==> src/rtl/z80_bus_pkg.sv <==
// Shared definitions for the Z80 I/O bus master.
//   z80_phase_t     : bus phases, one per Z80 half-T-state plus IDLE
//   half_clocks()   : system clocks per Z80 half-T-state
//   strobe_phase()  : phases in which iorq_n and rd_n/wr_n are asserted
//   drive_phase()   : phases in which a write drives the data bus
package z80_bus_pkg;

  localparam int Z80_IO_TSTATES = 4;

  typedef enum logic [3:0] {
    IDLE,
    T1H,
    T1L,
    T2H,
    T2L,
    TWH,
    TWL,
    T3H,
    T3L
  } z80_phase_t;

  function automatic int half_clocks(input int clk_hz, input int z80_hz);
    return clk_hz / (2 * z80_hz);
  endfunction

  // Strobes fall at the start of T2 and rise at the start of T3L.
  function automatic logic strobe_phase(input z80_phase_t p);
    return (p == T2H) || (p == T2L) || (p == TWH) || (p == TWL) || (p == T3H);
  endfunction

  // Write data is on the bus from T1L until the end of T3L.
  function automatic logic drive_phase(input z80_phase_t p);
    return (p != IDLE) && (p != T1H);
  endfunction

endpackage

==> src/rtl/z80_tstate_timer.sv <==
// Half-T-state prescaler.
//   clk, reset : system clock, synchronous active-high reset
//   restart    : start a fresh half-T-state on the next clock
//   phase_end  : high on the last clock of every half-T-state
// The counter reloads on every expiry, so consecutive half-T-states are
// exactly HALF clocks long with no accumulated drift.
module z80_tstate_timer #(
  parameter int HALF = 4
) (
  input  logic clk,
  input  logic reset,
  input  logic restart,
  output logic phase_end
);

  localparam int CW = (HALF > 1) ? $clog2(HALF) : 1;

  logic [CW-1:0] cnt;

  always_ff @(posedge clk) begin
    if (reset) begin
      cnt <= '0;
    end else if (restart || (cnt == '0)) begin
      cnt <= CW'(HALF - 1);
    end else begin
      cnt <= cnt - CW'(1);
    end
  end

  assign phase_end = (cnt == '0);

endmodule

==> src/rtl/z80_io_initiator.sv <==
// Z80-style I/O bus master. Converts a valid/ready request stream into
// Z80 IN/OUT bus cycles (T1, T2, mandatory TW, optional extra TWs, T3).
//   clk, reset              : system clock, synchronous active-high reset
//   req_valid/req_ready     : request handshake, ready only while idle
//   req_write/addr/wdata    : OUT (1) or IN (0), port number, write data
//   rsp_valid               : one-clock pulse at the start of T3L
//   rsp_rdata               : read data, held between responses
//   rsp_timeout             : qualifies rsp_valid, cycle aborted on WAIT
//   A, iorq_n, rd_n, wr_n   : Z80 address bus and strobes
//   cd_out, cd_oe, cd_in    : data bus drive value, enable, sampled value
//   wait_n                  : Z80 WAIT, already synchronised to clk
// All bus outputs are registered from the next phase, so the strobes are
// glitch-free and line up exactly with phase boundaries.
module z80_io_initiator
  import z80_bus_pkg::*;
#(
  parameter int CLK_FREQ     = 27_000_000,
  parameter int Z80_FREQ     = 3_375_000,
  parameter int WAIT_TIMEOUT = 256
) (
  input  logic       clk,
  input  logic       reset,
  input  logic       req_valid,
  output logic       req_ready,
  input  logic       req_write,
  input  logic [7:0] req_addr,
  input  logic [7:0] req_wdata,
  output logic       rsp_valid,
  output logic [7:0] rsp_rdata,
  output logic       rsp_timeout,
  output logic [7:0] A,
  output logic       iorq_n,
  output logic       rd_n,
  output logic       wr_n,
  output logic [7:0] cd_out,
  output logic       cd_oe,
  input  logic [7:0] cd_in,
  input  logic       wait_n
);

  localparam int HALF = half_clocks(CLK_FREQ, Z80_FREQ);
  localparam int TW_W = (WAIT_TIMEOUT > 0) ? $clog2(WAIT_TIMEOUT + 1) : 1;

  z80_phase_t      state;
  z80_phase_t      next_state;
  logic            phase_end;
  logic            accept;
  logic            wr_sel;
  logic            more_wait;
  logic [TW_W-1:0] tw_cnt;
  logic            tw_inc;
  logic            tw_abort;

  assign accept = (state == IDLE) && req_ready && req_valid;

  z80_tstate_timer #(
    .HALF(HALF)
  ) u_timer (
    .clk      (clk),
    .reset    (reset),
    .restart  (accept),
    .phase_end(phase_end)
  );

  always_ff @(posedge clk) begin
    if (reset) begin
      state <= IDLE;
    end else begin
      state <= next_state;
    end
  end

  always_comb begin
    next_state = state;
    tw_inc     = 1'b0;
    tw_abort   = 1'b0;
    case (state)
      IDLE: if (accept) next_state = T1H;
      T1H:  if (phase_end) next_state = T1L;
      T1L:  if (phase_end) next_state = T2H;
      T2H:  if (phase_end) next_state = T2L;
      T2L:  if (phase_end) next_state = TWH;
      TWH: begin
        // wait_n is judged on the TW falling edge; once the number of extra
        // TW pairs already run reaches the limit, a still-low WAIT aborts.
        if (phase_end) begin
          if (!wait_n && (WAIT_TIMEOUT != 0) && (tw_cnt == TW_W'(WAIT_TIMEOUT))) begin
            next_state = T3L;
            tw_abort   = 1'b1;
          end else begin
            next_state = TWL;
          end
        end
      end
      TWL: begin
        if (phase_end) begin
          if (more_wait) begin
            next_state = TWH;
            tw_inc     = 1'b1;
          end else begin
            next_state = T3H;
          end
        end
      end
      T3H:     if (phase_end) next_state = T3L;
      T3L:     if (phase_end) next_state = IDLE;
      default: next_state = IDLE;
    endcase
  end

  // Wait bookkeeping: the mandatory TW is not counted, so the counter
  // advances only when another TWH is entered.
  always_ff @(posedge clk) begin
    if (reset) begin
      more_wait <= 1'b0;
      tw_cnt    <= '0;
    end else begin
      if (accept) begin
        tw_cnt <= '0;
      end else if (tw_inc && (tw_cnt != '1)) begin
        tw_cnt <= tw_cnt + TW_W'(1);
      end
      if ((state == TWH) && phase_end) begin
        more_wait <= ~wait_n;
      end
    end
  end

  // Bus and response registers, all driven from the phase being entered.
  always_ff @(posedge clk) begin
    if (reset) begin
      req_ready   <= 1'b0;
      A           <= '0;
      iorq_n      <= 1'b1;
      rd_n        <= 1'b1;
      wr_n        <= 1'b1;
      cd_out      <= '0;
      cd_oe       <= 1'b0;
      rsp_valid   <= 1'b0;
      rsp_rdata   <= '0;
      rsp_timeout <= 1'b0;
      wr_sel      <= 1'b0;
    end else begin
      req_ready <= (next_state == IDLE);
      if (accept) begin
        A      <= req_addr;
        wr_sel <= req_write;
        if (req_write) begin
          cd_out <= req_wdata;
        end
      end
      iorq_n      <= ~strobe_phase(next_state);
      rd_n        <= ~(strobe_phase(next_state) & ~wr_sel);
      wr_n        <= ~(strobe_phase(next_state) & wr_sel);
      cd_oe       <= wr_sel & drive_phase(next_state);
      rsp_valid   <= (next_state == T3L) && (state != T3L);
      rsp_timeout <= tw_abort;
      // Read data is taken on the last clock of T3H, just before the
      // strobes rise; an aborted cycle never passes through T3H.
      if ((state == T3H) && phase_end && !wr_sel) begin
        rsp_rdata <= cd_in;
      end
    end
  end

endmodule

==> config.mk <==
export PLATFORM = ihp-sg13g2
export DESIGN_NAME = z80_io_initiator
export DESIGN_NICKNAME = d
export VERILOG_FILES = /design/src/rtl/z80_bus_pkg.sv /design/src/rtl/z80_tstate_timer.sv /design/src/rtl/z80_io_initiator.sv
export SDC_FILE = /design/constraint.sdc
export NUM_CORES = 1
export LEC_CHECK = 0
export ABC_AREA = 0
export BUFFER_PORTS_ARGS = -buffer_cell sg13g2_buf_2
export CAP_MARGIN = 15
export CORE_MARGIN = 22
export CORE_UTILIZATION = 49
export CTS_CLUSTER_SIZE = 5
export DETAILED_ROUTE_END_ITERATION = 12
export GPL_TIMING_DRIVEN = 0
export PLACE_DENSITY_LB_ADDON = 0.25
export SLEW_MARGIN = 20
export SYNTH_ARGS = -nofsm -noshare
export SYNTH_HDL_FRONTEND = slang
export SYNTH_SLANG_ARGS = --single-unit
==> constraint.sdc <==
create_clock -name clk -period 1.2 [get_ports clk]
set_input_delay 0.12 -clock clk [delete_from_list [all_inputs] [get_ports clk]]
set_output_delay 0.12 -clock clk [all_outputs]
set_load 0.01 [all_outputs]
==> results list, run 1 <==
- Number of rows in the core area: 24
- Metal2 demand-to-capacity share in global routing: 0.174
* Tightest Pin Transition: 221 ps
- Ranking of synthesized cells by area: sg13g2_dfrbpq_1 55%, sg13g2_nand2_1 7.3%, sg13g2_a21oi_1 6.8%, sg13g2_nor2_1 3.8%, sg13g2_nand2b_1 3.2%
- The worst path in the final design needs a cycle of 1240 ps, including I/O delays and setup.
- The number of hold violations in the final report came to 0.
- Setup violations remaining at the end of the flow were counted as 7.
* Post-Syn Area: 0.00425 mm²
- Class of the most critical hold timing path: in -> reg
- In this run, synthesis produced a sequential element count of 48.
- Outcome: finished, violations left
* ANT cells: 0
- At the end of routability-driven placement, the weighted congestion stood at 0.533.
- Fraction of power consumed by combinational cells: 0.109
- Top flip-flop cell by instance count after synthesis: sg13g2_dfrbpq_1
* Grt total ovfl: 0
* Pin count of the biggest net entering global routing: 9
- IR analysis of the VDD net gives a maximum drop of 0.00376 V.
- Pins over their slew limit: 0
- The clock passes through at most 2 buffers.
* Fraction of the core area covered by cells at the end of the flow: 0.692
- From synthesis to final layout, the design area changed by 37.0%.
* Post-synthesis compound-gate area fraction: 0.0978
- Unrepaired setup endpoints after global routing: yes
- The first global-routing pass estimated 13.8 mm of wire.
* Hold path startpoint: req_addr[0]
- Count of cells along the worst register-to-register path: 11
- The share of total power dissipated in sequential elements is 0.701.
- The share of synthesized area in the top cell type comes to 0.554.
- The worst pin sits at a relative slew slack of 0.912.
- After synthesis, the largest family of logic cells by area is simple AND/OR/NAND/NOR gates.
- Sink count of the clock tree: 48
- During tapcell insertion the tool placed 0 well taps.
* Maximum fanout encountered on the critical timing path: 8
* Vias in the first global route: 2185
- CTS Root Cell: sg13g2_buf_4
- Counting the fill cells in the layout gives 424.
- Clock latency on the worst-skew pair, taken at its later pin, is 230 ps.
- On the final layout, the worst clock skew is 6.53 ps.
- Synthesis produced a netlist whose cell count is 249.
- The number of buffers and inverters on the critical path is 6.
* Post-detailed-route count of antenna-violating nets: 0
* Violations in the final reports: setup timing
- Highest cell delay on the worst timing path: 200 ps
- After clock tree synthesis, the flow added hold-fix buffers numbering 0.
- CTS tree: built
* Standard cell core area: 0.00840 mm²
* Critical-path cell with the highest stage delay: sg13g2_dfrbpq_2
* Detailed-route vias per instance: 5.24
* Final worst setup slack: -44.9 ps
- Xor and xnor fraction of the mapped netlist area: 0.0239
- Simple-gate portion of the synthesized area: 0.255
- Area of the multi-input gates: 0.00172 mm²
- For the final routed database, the setup TNS stands at -143 ps.
- In this run the static leakage power is 193 nW.
- WP data required: 1310 ps
- Across every metal layer, demand over resource in global routing totals 0.0651.
- HPWL after DPL: 6.59 mm
* Cell with the most instances after synthesis: sg13g2_dfrbpq_1
* Number of max-fanout violations in the final report: 0
* Multiplexer area fraction after synthesis: 0.00427
- Mapped Avg Cell Area: 17.1 µm²
- Internal power comes to 2.67 mW.
* Sequential cell area in the final layout: 0.00237 mm²
* Proportion of power drawn by the clock network: 0.190
- The count of buffers added on input and output ports is 59.
- In the global route stage, Metal4 resource usage came out at 0.00221.
- Number of maximum-capacitance constraint violations: 0
- Number of vias after detailed routing: 2132
- Initial Utilization: 0.505
- Startpoint Class: flop
- The global routing stage identified its most utilized layer as Metal2.
- Die Y: 137 µm
* Io pins: 60
- Clock edge transition at the registers on the reported setup and hold paths: 50 ps
* TritonCTS buffer count: 9
* Ranking of synthesized cells by instance count: 48 x sg13g2_dfrbpq_1, 43 x sg13g2_nand2_1, 32 x sg13g2_a21oi_1
* Warnings from Yosys: 1
* Worst R2R Start: state[1]$_SDFF_PP0_
- Layout cell share with drive strength beyond 1: 0.297
- Dividing total power by cell area gives a power density of 550 mW/mm².
- Of the total power, the share spent switching nets is 0.166.
* WP depth: 11
- NetSw: 532 µW
* Dominant delay contributor by cell family on the critical path: buffers and inverters
- Setup crit start: state[1]$_SDFF_PP0_
- Crit end category: flop
- Dividing the detail-routed wire length by the instance count gives 22.1 µm.
- The critical path goes through buf_8 > nor3_2 > and4_1 > buf_8 > buf_16 > and2_1 > buf_8 > buf_16 > buf_16 > nand2b_1 > a21oi_2.
- Level count of the clock H-tree: 3
- Die area: 0.0188 mm²
* Hold path cells: 3
- Number of antenna violations at the first check in global routing: 0
- Final Cycle Share: 1.04
* Die W: 137 µm
- First-iteration detailed-routing DRC count: 107
* Number of distinct library cells after synthesis: 31
* DRC Markers: 0
- STA puts the critical path data arrival time at 1350 ps.
* Total wire length after detailed routing: 9.01 mm
- The critical path in this run is classified as reg -> reg.
- Of the synthesized area, sequential elements account for 0.554.
* Number of nets in the finished design: 438
* Metal3 Use GR: 0.0947
- sg13g2_dfrbpq_1 takes more of the synthesized area than any other cell.
- For this run, the detailed router's first-pass iteration total came to 4.
- Max Fclk: 803 MHz
cell type report:
class,instances,area share
flip-flops and latches,48,0.407
multi-input cells,177,0.295
repair buffers,104,0.176
tie cells,48,0.0599
plain buffers,12,0.0315
clock buffers,9,0.0225
inverters,9,0.00842
power groups by stage:
stage          clock network, mW  logic, mW  registers [mW]
2_1_floorplan                  0      0.170            2.27
3_3_place_gp                   0      0.268            2.26
3_5_place_dp                   0      0.287            2.27
4_1_cts                    0.633      0.331            2.24
5_1_grt                    0.692      0.383            2.24
6_report                   0.607      0.350            2.24
per-layer routing:
| metal | part of all wire | wire, µm |
|---|---|---|
| Metal5 | 0 | 0 |
| Metal4 | 0.039 | 347 |
| Metal3 | 0.41 | 3670 |
| Metal2 | 0.55 | 4990 |
flip-flops by register name, summed over array words and instances (netlist names), 2 cells and up:
| name | count |
|---|---|
| state | 4 |
| cd_out | 8 |
| u_timer.cnt | 2 |
| rsp_rdata | 8 |
| A | 8 |
| tw_cnt | 9 |
timing repair:
action                     4_1_cts  5_1_grt
pin swaps                       12       13
setup endpoints to repair       42       40
gates resized for setup         28       21
setup buffers                   21       15
final timing paths:
kind                               end  slack, ps
min reg2reg  rsp_rdata[5]$_SDFFE_PP0P_        300
max             cd_out[7]$_SDFFE_PP0P_        -40
max reg2reg     cd_out[7]$_SDFFE_PP0P_        -40
min                  A[0]$_SDFFE_PP0P_         50
placed cells by master (no fill, tap or decap), drive strengths merged, types with 5 or more instances in the layout:
cell type,Yosys,routed
a21oi,34,34
buf,14,125
dfrbpq,48,48
inv,9,9
nand2,45,45
nand2b,15,15
nand4,5,5
nor2,24,24
nor2b,5,5
nor3,13,13
nor4,8,8
o21ai,7,7
tiehi,1,48
xnor2,6,6
cell families after synthesis:
kind of cell	Yosys count
xor gates and xnor gates	7
other	1
muxes	1
DFF	48
and+or+nand+nor	125
buffers and inverters	23
AOI/OAI and AO/OA	44
metrics by stage:
step | cell area (µm²) | hold WS [ps] | total power, mW | cells | setup WS [ps]
after floorplan | 4590 | 219 | 2.44 | 296 | 69.1
after global placement | 5120 | 285 | 2.53 | 355 | -70.5
after detailed placement | 5200 | 288 | 2.55 | 366 | -572
after CTS | 5650 | 42.2 | 3.20 | 394 | -77.7
after global routing | 5820 | 34.2 | 3.32 | 407 | -97.3
final | 5820 | 53.5 | 3.20 | 407 | -44.9
worst reg2reg max path, stage by stage, from the launching register on:
cell	delay [ps]
sg13g2_dfrbpq_2	200
sg13g2_buf_8	70
sg13g2_nor3_2	80
sg13g2_and4_1	170
sg13g2_buf_8	90
sg13g2_buf_16	60
sg13g2_and2_1	90
sg13g2_buf_8	80
sg13g2_buf_16	60
sg13g2_buf_16	70
sg13g2_nand2b_1	80
sg13g2_a21oi_2	60
(Power assumes the default switching activity.)
==> run 2: changes to the inputs <==
--- a/config.mk
+++ b/config.mk
@@ -10,2 +10,3 @@
 export CAP_MARGIN = 15
+export CORE_ASPECT_RATIO = 0.9
 export CORE_MARGIN = 22
--- a/constraint.sdc
+++ b/constraint.sdc
@@ -3,2 +3,2 @@
 set_output_delay 0.12 -clock clk [all_outputs]
-set_load 0.01 [all_outputs]
+set_load 0.005 [all_outputs]
==> results list, run 2 (synthesis results as in run 1) <==
* Outcome: finished, violations left
- The final reports fail on setup timing.
- The library cell used most frequently in the layout, excluding fill and tap cells, is sg13g2_buf_2.
- GPL Wtd Cong: 0.537
- Most frequent cells in the layout: 69 x sg13g2_buf_2, 48 x sg13g2_tiehi, 41 x sg13g2_dfrbpq_1
- For this configuration, the core starts out at a cell density of 0.499.
- The final layout contains routed wiring with a total length of 9.05 mm.
- The worst path in the final design needs a cycle of 1300 ps, including I/O delays and setup.
- Grt total ovfl: 0
* CTS tree: built
- For this run, the post-layout net count is 442.
- For this block, the initial DRC count from the detailed router was 110.
- Grouping stages by cell kind, the critical path spends the most delay in buffers and inverters.
- Area added between synthesis and finish: 42.2%
- The tightest min-delay check is of the in -> reg type.
- The signal on the critical path passes through buf_16 > buf_4 > nor2b_2 > buf_1 > nand4_1 > buf_2 > nor2_2 > buf_8 > nand2_1 > a21oi_1.
* Vias in the first global route: 2082
- Largest Register: tw_cnt
* Number of antenna violations at the first check in global routing: 0
* Hold Vio Cnt, Final: 0
- Final Cycle Share: 1.08
- The wire-length estimate of the detail-placed layout is 6.46 mm.
- Static leakage: 199 nW
- Level count of the clock H-tree: 3
* Highest cell delay on the worst timing path: 220 ps
- Unrepaired setup endpoints after global routing: yes
* Wire length of the first global-routing pass: 13.4 mm
- Clock tree synthesis inserted a total of 9 buffers.
* Count of endpoints failing setup in the final report: 24
- Excluding fillers, the count of instances in the completed layout stands at 411.
* Number of cells after detailed placement: 366
- Pre-antenna DRT Iters: 4
- At the pin with the least slew margin, the transition time is 225 ps.
* Pins over their slew limit: 0
- Along the worst path, the maximum fanout reaches 4.
- Sink count of the clock tree: 48
- Global-route usage over all layers: 0.0646
- The clock arrives with 5.77 ps of skew.
- Number of rows in the core area: 23
* WP data required: 1310 ps
* Total negative setup slack: -1190 ps
- Final routed wire length divided by cell count: 22.0 µm
- CTS hold repair buffers: 0
* Post-detailed-route count of antenna-violating nets: 0
- Fraction of the core area covered by cells at the end of the flow: 0.710
- The register with the most flip-flops in the layout has 9 of them.
- Counting cells, the worst reg-to-reg path comes to 10.
- The critical path contains buffers and inverters numbering 5 combined.
- Number of vias after detailed routing: 2140
- Die Y: 132 µm
- CTS Root Cell: sg13g2_buf_4
* Layout cell share with drive strength beyond 1: 0.338
- For this design the ratio of total power to cell area is 536 mW/mm².
- The number of antenna diodes in the final layout is 0.
- Pin count of the biggest net entering global routing: 9
- The worst hold path passes through 3 cells.
- Die W: 142 µm
* Max Fclk: 770 MHz
- During placement, the flow inserted port buffers numbering 59.
* Type of the worst setup path: reg -> reg
- The layout has 382 filler cells.
* WP depth: 10
* Overall Power: 3.24 mW
- Clock edge transition at the registers on the reported setup and hold paths: 50 ps
- After floorplanning, the core was sized to cover 0.00851 mm².
- At the worst endpoint, the arrival time is 1410 ps.
* Number of maximum-capacitance constraint violations: 0
* Number of buffers between clock root and the deepest sink: 2
- Pin placement for this block handled 60 I/O pins.
- Detailed-route vias per instance: 5.21
- Later-pin clock latency in the skew report: 240 ps
- Inserted tap cell count: 0
* Critical-path cell with the highest stage delay: sg13g2_dfrbpq_2
- Hold timing on the final database bottoms out at a slack of 47.5 ps.
- Crit end category: flop
- Final worst setup slack: -99.5 ps
* Die area: 0.0188 mm²
- Number of max-fanout violations in the final report: 0
- Slew headroom: 0.910
- For this run, design rule violations remaining after detail routing come to 0.
* Peak supply drop: 0.00670 V
* Startpoint Class: flop
-- run 2: tightest hold or removal path, delay by kind of cell --
kind,cells,cell delay [ps]
AND/OR/NAND/NOR,1,30
AO/OA/AOI/OAI,1,40
buffers and inverters,1,60
-- run 2: what timing repair did --
item	in CTS	in global routing
gates resized for setup	42	28
pin swaps	17	16
setup buffers	20	20
setup endpoints to repair	42	40
endpoints found under the hold margin	0	0
-- run 2: path summary, 6_finish.rpt --
kind | slack [ps] | start | to
max | -100 | state[2]$_SDFF_PP0_ | rsp_rdata[6]$_SDFFE_PP0P_
min | 50 | cd_in[5] | rsp_rdata[5]$_SDFFE_PP0P_
max reg2reg | -100 | state[2]$_SDFF_PP0_ | rsp_rdata[6]$_SDFFE_PP0P_
min reg2reg | 300 | rsp_rdata[6]$_SDFFE_PP0P_ | rsp_rdata[6]$_SDFFE_PP0P_
-- run 2: final cells by class --
| type | instances | area, µm² | share of cell area |
|---|---|---|---|
| clock buffers | 9 | 131 | 0.0216 |
| flip-flops and latches | 48 | 2360 | 0.391 |
| tie cells | 48 | 348 | 0.0577 |
| inverters | 9 | 50.8 | 0.00841 |
| multi-input cells | 177 | 1790 | 0.295 |
| plain buffers | 11 | 171 | 0.0282 |
| repair buffers | 109 | 1190 | 0.197 |
-- run 2: per-stage QoR --
stage	cell area [µm²]	setup WS [ps]
floorplan	4590	70.0
global placement	5120	-87.0
detailed placement	5200	-596
CTS	5740	-78.5
global route	6040	-153
finish	6040	-99.5
-- run 2: report_power, final --
part	switching [mW]	total, mW	internal [mW]
Clock	0.345	0.621	0.276
Sequential	0.0252	2.24	2.22
Combinational	0.182	0.376	0.194
-- run 2: layer usage --
layer   GRT usage  up-vias  wire length, µm
Metal5          0        -                0
Metal4          0        0              313
Metal3     0.0932       58             3660
Metal2      0.175      931             5090
Metal1          -     1151                -
==> run 3: changes to the inputs <==
Settings changed: CORE_UTILIZATION 49 to 58.
Clock period 1.2 ns to 1.6 ns, I/O delays scaled along.
==> results list, run 3 (synthesis results as in run 1) <==
- Vias in the first global route: 1982
* Sink count of the clock tree: 48
- The finished cells cover 0.00536 mm².
- For this run, the top clock speed supported by timing is 663 MHz.
* Portion of total power attributed to sequential cells: 0.712
* Outcome: completed
* Largest Register: tw_cnt
- The floorplan step set the die width to 134 µm.
- Unrepaired setup endpoints after global routing: no
- ANT cells: 0
- Layout cell share with drive strength beyond 1: 0.231
- In the routed design, unresolved DRC markers number 0.
* Number of max-fanout violations in the final report: 0
- Final Cycle Share: 0.943
- During tapcell insertion the tool placed 0 well taps.
- Data on the critical path is required at its endpoint by 1710 ps.
* Sequence of cells on the critical path: buf_8 > buf_2 > nor3_2 > and4_1 > buf_8 > buf_4 > and2_1 > buf_8 > buf_16 > buf_4 > nand2b_1 > a21oi_2
- CTS tree: built
- On the final layout, the worst clock skew is 7.99 ps.
* Area added between synthesis and finish: 26.2%
* Fraction of power consumed by combinational cells: 0.093
* Internal power: 1.97 mW
- The most numerous cell type found on the critical path is sg13g2_buf_8.
* Level count of the clock H-tree: 3
- GPL Wtd Cong: 0.546
- Across every metal layer, demand over resource in global routing totals 0.0694.
* Number of buffers between clock root and the deepest sink: 2
* HPWL after DPL: 6.68 mm
* Total wire length after detailed routing: 8.32 mm
- CTS Root Cell: sg13g2_buf_4
* PD cells: 440 mW/mm²
- The slowest stage of the critical path belongs to the cell sg13g2_dfrbpq_1.
- Clock edge transition at the registers on the reported setup and hold paths: 50 ps
- Setup violations remaining at the end of the flow were counted as 0.
- Leading cell type in the layout, fill and taps excluded: sg13g2_buf_2
- Arrival time worst endpoint: 1620 ps
- Shortest period the worst path allows: 1510 ps
* Number of vias after detailed routing: 1960
- Hold Vio Cnt, Final: 0
- OpenSTA, run right after detailed placement, puts the worst setup slack at -203 ps.
- Max-cap violations in this run came to 0.
- Final worst setup slack: 91.1 ps
- The worst setup path is launched from a flop.
- The final number of max-transition violations was 0.
- The first TritonRoute pass finished after 4 iterations.
- Maximum fanout encountered on the critical timing path: 8
- Wire length of the first global-routing pass: 12.7 mm
- Detailed-route vias per instance: 5.21
* TritonCTS buffer count: 9
- The share of total power dissipated in the clock network is 0.194.
- Peak supply drop: 0.00374 V
- Type of the worst setup path: reg -> reg
- Net switching fraction of the power: 0.165
* Static leakage: 136 nW
- From bottom edge to top edge, the die measures 125 µm.
- The first routing iteration left 117 violations.
- Post-detailed-route count of antenna-violating nets: 0
* Max FFs per register: 9
- Tightest Pin Transition: 251 ps
- The worst setup path is captured at a flop.
* Final routed wire length divided by cell count: 22.1 µm
* Later-pin clock latency in the skew report: 230 ps
- Most frequent cells in the layout: 62 x sg13g2_buf_2, 48 x sg13g2_dfrbpq_1, 48 x sg13g2_tiehi
- The die covers 0.0168 mm².
- Number of rows in the core area: 21
- Total power for the finished layout comes to 2.36 mW.
- NetSw: 389 µW
- For this run the aggregate overflow at the end of global routing stands at 0.
- Final hold analysis gives a worst-case slack of 91.5 ps.
* Highest cell delay on the worst timing path: 190 ps
- Port bufs: 59
- 60 I/O pins were placed.
- Total cell area at the placement stage: 0.00520 mm²
- Measured against its own limit, the worst slew margin works out to 0.900.
- Standard cell core area: 0.00713 mm²
- After filler insertion, the fill cell instance count of the layout stands at 340.
- In this run the worst hold path is classified as in -> reg.
* Pin count of the biggest net entering global routing: 9
- Number of nets in the finished design: 407
- The number of antenna violations at the first check in global routing came to 0.
- Initial Utilization: 0.596
- Measured on the finished design, the core utilization comes to 0.752.
[run 3: routing by layer]
layer | vias up | GRT usage | share of wire | routed length [µm]
Metal2 | 855 | 0.183 | 0.56 | 4690
Metal1 | 1078 | - | - | -
Metal3 | 27 | 0.104 | 0.41 | 3440
Metal5 | - | 0 | 0 | 0
Metal4 | 0 | 0 | 0.022 | 185
[run 3: what timing repair did]
item / CTS / global route
pin swaps: 1 / 2
gates resized for setup: 5 / 1
hold buffers: 0 / 0
endpoints found under the setup margin: 7 / 7
setup buffers: 0 / 1
[run 3: layout make-up]
class	count	area, µm²	area share
Sequential cell	48	2350	0.439
Multi-Input combinational cell	177	1620	0.302
Timing Repair Buffer	71	640	0.119
Clock buffer	9	131	0.0244
Buffer	14	223	0.0416
Inverter	9	49.0	0.00914
Tie cell	48	348	0.0650
[run 3: critical path, delay by kind of cell, from the launching register on]
kind / cells / cell delay, ps
buf+inv: 7 / 660
simple gates: 4 / 500
flops: 1 / 190
compound gates: 1 / 50
[run 3: metrics by stage]
stage          TNS (ps)  std cells
2_1_floorplan         0        296
3_3_place_gp          0        355
3_5_place_dp      -1260        366
4_1_cts               0        375
5_1_grt               0        376
6_report              0        376
[run 3: final timing paths]
kind / from / end / slack (ps) / cells past startpoint
setup / recovery: state[2]$_SDFF_PP0_ / cd_out[7]$_SDFFE_PP0P_ / 90 / 12
hold / removal: req_wdata[5] / cd_out[5]$_SDFFE_PP0P_ / 90 / 3
setup reg to reg: state[2]$_SDFF_PP0_ / cd_out[7]$_SDFFE_PP0P_ / 90 / 12
hold reg to reg: rsp_rdata[5]$_SDFFE_PP0P_ / rsp_rdata[5]$_SDFFE_PP0P_ / 300 / 2
[run 3: power by group through the flow]
stage / clock network (mW) / logic (mW) / registers [mW]
6_report: 0.458 / 0.220 / 1.68
5_1_grt: 0.506 / 0.241 / 1.68
4_1_cts: 0.469 / 0.215 / 1.68
3_5_place_dp: 0 / 0.212 / 1.70
3_3_place_gp: 0 / 0.195 / 1.70
2_1_floorplan: 0 / 0.128 / 1.70
